--- config.mk ---
export PLATFORM = asap7
export DESIGN_NAME = fetch_unit_cached
export DESIGN_NICKNAME = d
export VERILOG_FILES = /design/src/rtl/fetch_unit_cached.sv
export SDC_FILE = /design/constraint.sdc
export NUM_CORES = 2
export LEC_CHECK = 0
export BUFFER_PORTS_ARGS = -buffer_cell BUFx2_ASAP7_75t_R
export CELL_PAD_IN_SITES_DETAIL_PLACEMENT = 0
export CELL_PAD_IN_SITES_GLOBAL_PLACEMENT = 1
export CORE_ASPECT_RATIO = 0.5
export CORE_MARGIN = 0.75
export CORE_UTILIZATION = 50
export CORNER = TC
export CTS_CLUSTER_DIAMETER = 50
export DETAILED_ROUTE_END_ITERATION = 6
export PLACE_DENSITY = 0.84
export SYNTH_ARGS = -nofsm -noshare
export SYNTH_HDL_FRONTEND = slang
export SYNTH_SLANG_ARGS = --single-unit
--- constraint.sdc ---
# times in ps, capacitances in fF
create_clock -name Clk -period 600 [get_ports Clk]
set_input_delay 30 -clock Clk [delete_from_list [all_inputs] [get_ports Clk]]
set_output_delay 30 -clock Clk [all_outputs]
set_load 0.5 [all_outputs]
--- src/rtl/fetch_unit_cached.sv ---
// Instruction-fetch stage with an integrated direct-mapped, line-based instruction cache.
// A two-state FSM refills one line per miss over a req/ready handshake to instruction memory.
module fetch_unit_cached #(
    parameter int               ADDR_W     = 32,
    parameter int               LINE_WORDS = 4,
    parameter int               SETS       = 16,
    parameter logic [ADDR_W-1:0] RESET_PC  = {ADDR_W{1'b0}},
    parameter int               CNT_W      = 32
) (
    input  logic                     Clk,
    input  logic                     Rst_n,
    input  logic                     PCSrc,
    input  logic [ADDR_W-1:0]        branchTarget,
    input  logic                     stall,
    input  logic                     flush,
    output logic [31:0]              inst,
    output logic [ADDR_W-1:0]        pcOut,
    output logic                     instValid,
    output logic                     hit,
    output logic                     memReq,
    output logic [ADDR_W-1:0]        memAddr,
    input  logic                     memReady,
    input  logic [32*LINE_WORDS-1:0] memLine,
    output logic [CNT_W-1:0]         hitCount,
    output logic [CNT_W-1:0]         missCount
);

    localparam int WSEL = $clog2(LINE_WORDS);
    localparam int OFF  = WSEL + 2;
    localparam int IDX  = $clog2(SETS);
    localparam int TAG  = ADDR_W - IDX - OFF;

    localparam logic [0:0] RUN      = 1'b0;
    localparam logic [0:0] MISS_REQ = 1'b1;

    logic [0:0]              state;
    logic                    drop;
    logic                    redirPend;
    logic [ADDR_W-1:0]       redirTarget;

    logic [SETS-1:0]         validQ;
    logic [TAG-1:0]          tagMem  [SETS];
    logic [32*LINE_WORDS-1:0] dataMem [SETS];

    logic [IDX-1:0]          pcIdx;
    logic [TAG-1:0]          pcTag;
    logic [WSEL-1:0]         wordSel;
    logic [32*LINE_WORDS-1:0] lineSel;
    logic [IDX-1:0]          refIdx;
    logic [TAG-1:0]          refTag;
    logic                    refillWe;

    assign pcIdx   = pcOut[OFF+IDX-1:OFF];
    assign pcTag   = pcOut[ADDR_W-1:OFF+IDX];
    assign wordSel = pcOut[OFF-1:2];
    assign lineSel = dataMem[pcIdx];
    assign inst    = lineSel[32*wordSel +: 32];

    assign hit       = (state == RUN) && validQ[pcIdx] && (tagMem[pcIdx] == pcTag);
    assign instValid = hit;

    // The refill target comes from the latched request address, not the PC, which may have moved.
    assign refIdx   = memAddr[OFF+IDX-1:OFF];
    assign refTag   = memAddr[ADDR_W-1:OFF+IDX];
    assign refillWe = (state == MISS_REQ) && memReady && !drop && !flush;

    // NOTE: all state updates use non-blocking assignments so every flop sees pre-edge values.
    always_ff @(posedge Clk or negedge Rst_n) begin
        if (!Rst_n) begin
            state       <= RUN;
            pcOut       <= RESET_PC;
            memReq      <= 1'b0;
            memAddr     <= '0;
            hitCount    <= '0;
            missCount   <= '0;
            redirPend   <= 1'b0;
            redirTarget <= '0;
            drop        <= 1'b0;
            validQ      <= '0;
        end else begin
            if (state == RUN) begin
                if (hit) begin
                    if (!stall) begin
                        pcOut    <= PCSrc ? branchTarget : pcOut + ADDR_W'(4);
                        hitCount <= hitCount + CNT_W'(1);
                    end
                end else begin
                    memAddr   <= {pcOut[ADDR_W-1:OFF], {OFF{1'b0}}};
                    memReq    <= 1'b1;
                    missCount <= missCount + CNT_W'(1);
                    state     <= MISS_REQ;
                end
            end else begin
                if (memReady) begin
                    memReq    <= 1'b0;
                    state     <= RUN;
                    drop      <= 1'b0;
                    redirPend <= 1'b0;
                    // A redirect arriving on the completion cycle wins over an older pending one.
                    if (PCSrc)
                        pcOut <= branchTarget;
                    else if (redirPend)
                        pcOut <= redirTarget;
                end else begin
                    if (PCSrc) begin
                        redirPend   <= 1'b1;
                        redirTarget <= branchTarget;
                    end
                    if (flush)
                        drop <= 1'b1;
                end
            end

            if (flush)
                validQ <= '0;
            else if (refillWe)
                validQ[refIdx] <= 1'b1;
        end
    end

    // NOTE: tag and data arrays carry no reset; the valid bits alone gate their use.
    always_ff @(posedge Clk) begin
        if (refillWe) begin
            tagMem[refIdx]  <= refTag;
            dataMem[refIdx] <= memLine;
        end
    end

endmodule

## Yosys cells after proc, flatten, opt, wreduce, memory -nomap -nowiden

Memories as Yosys holds them, arrays and structs flattened.
Cells that the tools add are included.

- Flip-flop bits (word level): 176
- Memories: 2
- Input port bits: 166
- Logic and storage cells: 73
- Bits in writable memories: 2432
- Output and inout port bits: 163

- Shift-type cells: 1
- $add $sub $neg: 3
- Magnitude comparators: 3
- Reduce and logical (&&, ||, !) cells: 19
- Bitwise gates (word level): 5
- Mux-type cells: 25
- Equal/unequal tests: 5

Memory list:

| memory | depth | width | read ports | clocked after Yosys merged registers in | write ports | line | text |
|---|---|---|---|---|---|---|---|
| dataMem | 16 | 128 | 1 | 0 | 1 | 43 | `logic [32*LINE_WORDS-1:0] dataMem [SETS];` |
| tagMem | 16 | 24 | 1 | 0 | 1 | 42 | `logic [TAG-1:0] tagMem [SETS];` |

Operators with widths:

| cell | count |
|---|---|
| 2-to-1 mux 32 bit | 7 |
| variable part select 128 x 8 -> 32 bit | 1 |
| adder 32 x 1 -> 32 bit, second input constant | 2 |
| adder 32 x 3 -> 32 bit, second input constant | 1 |
| 2-to-1 mux 16 bit | 2 |
| equality test 24 bit | 1 |
| bitwise OR 16 bit | 1 |
| 2-to-1 mux 1 bit | 14 |
| < comparator 4 x 5 -> 1 bit, second input constant | 2 |
| AND reduction 2 bit | 4 |
| nonzero test 2 bit | 4 |
| logical AND 1 bit | 6 |
| AND reduction 3 bit | 2 |
| binary-select mux 1 bit (select 4 bit) | 1 |
| demux 1 bit (select 4 bit) | 1 |
| greater-or-equal comparator 4 x 1 -> 1 bit, second input constant | 1 |
| != test 2 x 1 -> 1 bit, second input constant | 2 |
| inverter 1 bit | 4 |
| AND reduction 4 bit | 1 |
| != test 3 x 2 -> 1 bit, second input constant | 1 |
| zero test 1 bit | 2 |
| != test 2 bit, second input constant | 1 |

## Depth between registers and ports, before layout

- Depth after elaboration: 7
- Gate-level depth with buffers: 15
- Depth with buffers taken out: 10

## Worst setup path before layout

No wires, ideal clock.

- Kind: reg2reg
- From: reg pcOut[4]
- To: reg hitCount[28]
- Path buffers: 4
- Arrival time: 522.7 ps
- Stages on the path, launching flop included: 15
- Clock period less this slack: 541.6 ps
- Required time: 581.2 ps
- Library setup time: 18.8 ps
- Slack: 58.4 ps
- Cell sequence: DFFASRHQNx1 BUFx2 BUFx3 BUFx3 NAND2x1 OA211x2 OR3x1 AO21x1 NAND2x1 XNOR2x2 OR5x1 OR5x1 BUFx2 OR5x1 XNOR2x2

- Longest elaborated chain between the ends: 5
- Elaborated cells between the ends (all ways): 7
- Classes of those cells: eq/ne: 1; mux: 2; reduce/logical: 3; memory: 1

Ends and longest elaborated chain:

| what | line | text |
|---|---|---|
| from (decl) | 17 | `output logic [ADDR_W-1:0] pcOut,` |
| from (signal assigned) | 84 | `pcOut <= PCSrc ? branchTarget : pcOut + ADDR_W'(4);` |
| from (signal assigned) | 101 | `pcOut <= branchTarget;` |
| from (signal assigned) | 103 | `pcOut <= redirTarget;` |
| branches (longest 3 deep; another with memory (16 x 24 bit)) | - |  |
| logical AND 1 bit (*) | 59 | `assign hit = (state == RUN) && validQ[pcIdx] && (tagMem[pcIdx] == pcTag);` |
| AND reduction 3 bit (no source line) (*) | - |  |
| to (signal assigned) | 85 | `hitCount <= hitCount + CNT_W'(1);` |
| to (decl) | 24 | `output logic [CNT_W-1:0] hitCount,` |

Every way passes the cells marked *. The select of a mux whose other input is x is not followed.
A chain may end at the register's enable or synchronous reset.

## Worst setup path after layout

- From: reg pcOut[6]
- To: out inst[0]

- Longest elaborated chain between the ends: 2

Ends and longest elaborated chain:

| what | line | text |
|---|---|---|
| memory (16 x 128 bit) | - |  |
| variable part select 128 x 8 -> 32 bit | 57 | `assign inst = lineSel[32*wordSel +: 32];` |
| to (decl) | 16 | `output logic [31:0] inst,` |

No other way between the ends.

==> impl_summary.log <==
INFO  metric ys_ff_latch = 2608
INFO  metric routedWlPerCell = 3.32 microns
INFO  metric max_clock_freq = 1.51 GHz
INFO  metric power_frac_clock = 0.185
INFO  metric fin_crit = 663 ps
INFO  metric insertion_delay = 130 ps
INFO  metric p_int = 16.4 mW
INFO  metric final-hold-violation-count = 0
INFO  metric diodes = 0
INFO  metric synth.largest_area_cell = DFFHQNx1_ASAP7_75t_R
INFO  metric global_route.usage.total = 0.158
INFO  metric run_status = complete, but fails checks
INFO  metric synth_area_per_cell = 0.125 sq um
INFO  metric power.ir.vdd_worst = 5.59 mV
INFO  metric htreeDepth = 3
INFO  metric cts_tree = done
INFO  metric dp_hpwl = 29.3 mm
INFO  metric worst_pin_slew = 352 ps
INFO  metric synth_common_cells = DFFHQNx1_ASAP7_75t_R, AO21x1_ASAP7_75t_R, NAND2x1_ASAP7_75t_R, BUFx2_ASAP7_75t_R, NOR2x1_ASAP7_75t_R
INFO  metric starting_density_of_the_core = 0.503
INFO  metric worstHoldPathType = input pin to flip-flop
INFO  metric postSynth.topFlopCell = DFFHQNx1_ASAP7_75t_R
INFO  metric async_flop_share = 0.0675
INFO  metric synthesis.area = 1790 sq um
INFO  metric netSwitchingFraction = 0.306
INFO  metric yosys_warnings = 1
INFO  metric buffer_ports.inserted = 324
INFO  metric cap_violations = 0
INFO  metric firstDrtPassIters = 5
INFO  metric clock_pin_slew_on_the_worst_setup_and_hold_paths = 21 ps
INFO  metric seq_power_share = 0.430
INFO  metric core = 3560 sq um
INFO  metric worstPathArrival = 633 ps
INFO  metric ys_seq_area_frac = 0.433
INFO  metric failed_checks = max-slew violations, negative setup slack
INFO  metric die_h = 43.8 microns
INFO  metric path_max_fanout = 60
INFO  metric floorplan.die.width = 86.1 microns
INFO  metric fin_nets = 15.4k
INFO  metric worst_clk_skew = 23.1 ps
INFO  metric routed_wirelength = 52.7 mm
INFO  metric row_count = 156
INFO  metric antenna_left = 0
INFO  metric cts_max_path_buffers = 3
INFO  metric timing.max_slew.rel_slack = -0.0990
INFO  metric p_sw = 7.22 mW
INFO  metric layout-drive-gt1-share = 0.295
INFO  metric critPathCaptureType = output pin
INFO  metric static-leakage-power = 1820 nW
INFO  metric timing.setup.critical_path_class = flip-flop to output pin
INFO  metric gpl.final_weighted_congestion = 0.597
INFO  metric number_of_i_o_pins = 329
INFO  metric cts_num_sinks = 2608
INFO  metric synth_cell_types = 41
INFO  metric via_per_inst = 8.75
INFO  metric fp.dieArea = 3780 sq um
INFO  metric final_min_period_over_clock_period = 1.10
INFO  metric vias = 139k
INFO  metric final-max-slew-violation-count = 92
INFO  metric yosys-top-cells-area = DFFHQNx1_ASAP7_75t_R, AO21x1_ASAP7_75t_R, NAND2x1_ASAP7_75t_R
INFO  metric synthMostInstantiatedCell = DFFHQNx1_ASAP7_75t_R
INFO  metric synth_largest_type_area_fraction = 0.396
INFO  metric non_filler_instances = 15.9k
INFO  metric drt_iter0_drc = 3801
INFO  metric cts_root_buf = BUFx16f_ASAP7_75t_R
INFO  metric grt_first_pass_wirelength = 73.4 mm
INFO  metric drc = 0
INFO  metric pwr-share-comb = 0.385
INFO  metric setup_violations = 108
INFO  metric area_delta_synth_final = 11.4%
INFO  metric pwr_density_cell = 11800 nW/um^2
INFO  metric grt_max_degree = 121
INFO  metric final_util = 0.560
INFO  metric placedCellCount = 14.4k
INFO  metric setup.worst_path.start_class = flip-flop
INFO  metric critPathRequiredTime = 570 ps
INFO  metric grt_pass1_vias = 118k
INFO  metric final_critical_path_setup_slack = -62.6 ps
INFO  metric tritoncts.num_buffers = 121
INFO  metric gr-total-overflow = 0
INFO  metric unrepaired_setup_endpoints_after_global_routing = true
INFO  metric total_power = 23.6 mW
INFO  metric synth_cells = 14.3k
registers in the layout, summed over array words and instances, names as in the netlist:
name         cells
redirPend        1
tagMem         384
redirTarget     32
hitCount        32
memAddr         28
missCount       32
drop             1
validQ          16
pcOut           32
state            1
dataMem       2048
memReq           1
per-stage QoR:
step / hold slack (ps) / setup slack [ps] / TNS, ps / cell area (sq um)
2_1_floorplan: 8.84 / 58.4 / 0 / 1800
3_3_place_gp: 41.8 / -6.72 / -35.2 / 1780
3_5_place_dp: 41.4 / -4.11 / -17.1 / 1780
4_1_cts: 0.0789 / -54.4 / -1977 / 1970
5_1_grt: 14.2 / -77.6 / -3966 / 2000
6_report: 24.0 / -62.6 / -3144 / 2000
power by group through the flow:
stage	registers, mW	clock network (mW)	logic [mW]
after floorplan	10.2	0	6.98
after global placement	10.3	0	7.89
after detailed placement	10.4	0	7.94
after CTS	10.2	4.35	8.74
after global routing	10.3	4.49	9.39
final	10.2	4.36	9.08
cell type report:
type                            instances  area (sq um)
Tie cell                              180          7.87
Clock buffer                          192          66.5
Inverter                             1158          51.1
Clock inverter                         38          4.53
Tap cell                              549          16.0
Sequential cell                      2608           776
Timing Repair Buffer                 1965           205
Multi-Input combinational cell       9191           869
Fill cell                           17900          1570
critical path, cell delays in order, from the launching register on:
cell and delay (ps):
DFFASRHQNx1_ASAP7_75t_R 60, BUFx6f_ASAP7_75t_R 26, INVx4_ASAP7_75t_R 19, BUFx6f_ASAP7_75t_R 32, BUFx6f_ASAP7_75t_R 31, BUFx16f_ASAP7_75t_R 32
OR3x1_ASAP7_75t_R 65, AND3x1_ASAP7_75t_R 20, OR3x2_ASAP7_75t_R 45, OA21x2_ASAP7_75t_R 26, AO21x1_ASAP7_75t_R 30, BUFx3_ASAP7_75t_R 23
timing repair:
action,CTS,global route
setup endpoints to repair,81,94
hold buffers,977,0
gates cloned,100,41
pin swaps,120,119
endpoints found under the hold margin,2331,0
setup buffers,86,69
gates resized for setup,473,167
final timing paths:
kind,from,to,slack (ps),cells after the start
worst max-delay path,pcOut[6]$_DFFE_PN0P_,inst[0],-63,11
worst min-delay path,memLine[38],dataMem[10][38]$_DFFE_PP_,24,6
worst max register to register,pcOut[4]$_DFFE_PN0P_,hitCount[7]$_DFFE_PN0P_,-39,17
worst min register to register,validQ[0]$_DFFE_PN0P_,validQ[0]$_DFFE_PN0P_,59,1
max in group asynchronous,Rst_n,hitCount[17]$_DFFE_PN0P_,399,9
min in group asynchronous,Rst_n,memAddr[10]$_DFFE_PN0P_,35,8
cells by family after synthesis:
| logic type | count (synthesis) | share of synthesized area |
|---|---|---|
| and+or+nand+nor | 4813 | 0.237 |
| AOI/OAI and AO/OA | 4307 | 0.240 |
| DFF | 2608 | 0.433 |
| buffers and inverters | 2515 | 0.0836 |
| xor gates and xnor gates | 70 | 0.00628 |
| other | 2 | 0.0000488 |
metal layers:
layer / wire length, microns / global-route usage / share of wire
M2: 18500 / 0.386 / 0.35
M3: 24500 / 0.314 / 0.47
M4: 8700 / 0.0512 / 0.17
M5: 938 / 0.0187 / 0.018
M6: 12 / 0 / 0.00023
M7: 0 / 0 / 0
cells in the final DEF, fill, tap and decap left out, types with 476 or more instances in the layout:
cell type,synthesis,layout
BUFx2_ASAP7_75t_R,1343,1291
NAND2x1_ASAP7_75t_R,1518,1507
NOR2x1_ASAP7_75t_R,1226,1223
AND2x2_ASAP7_75t_R,482,476
AO21x1_ASAP7_75t_R,2355,2342
AND3x1_ASAP7_75t_R,855,845
INVx1_ASAP7_75t_R,1158,1152
OA21x2_ASAP7_75t_R,513,513
OR3x1_ASAP7_75t_R,576,546
OA211x2_ASAP7_75t_R,1114,1114
DFFHQNx1_ASAP7_75t_R,2432,2432
No activity file was read; power rests on OpenSTA's default activity.
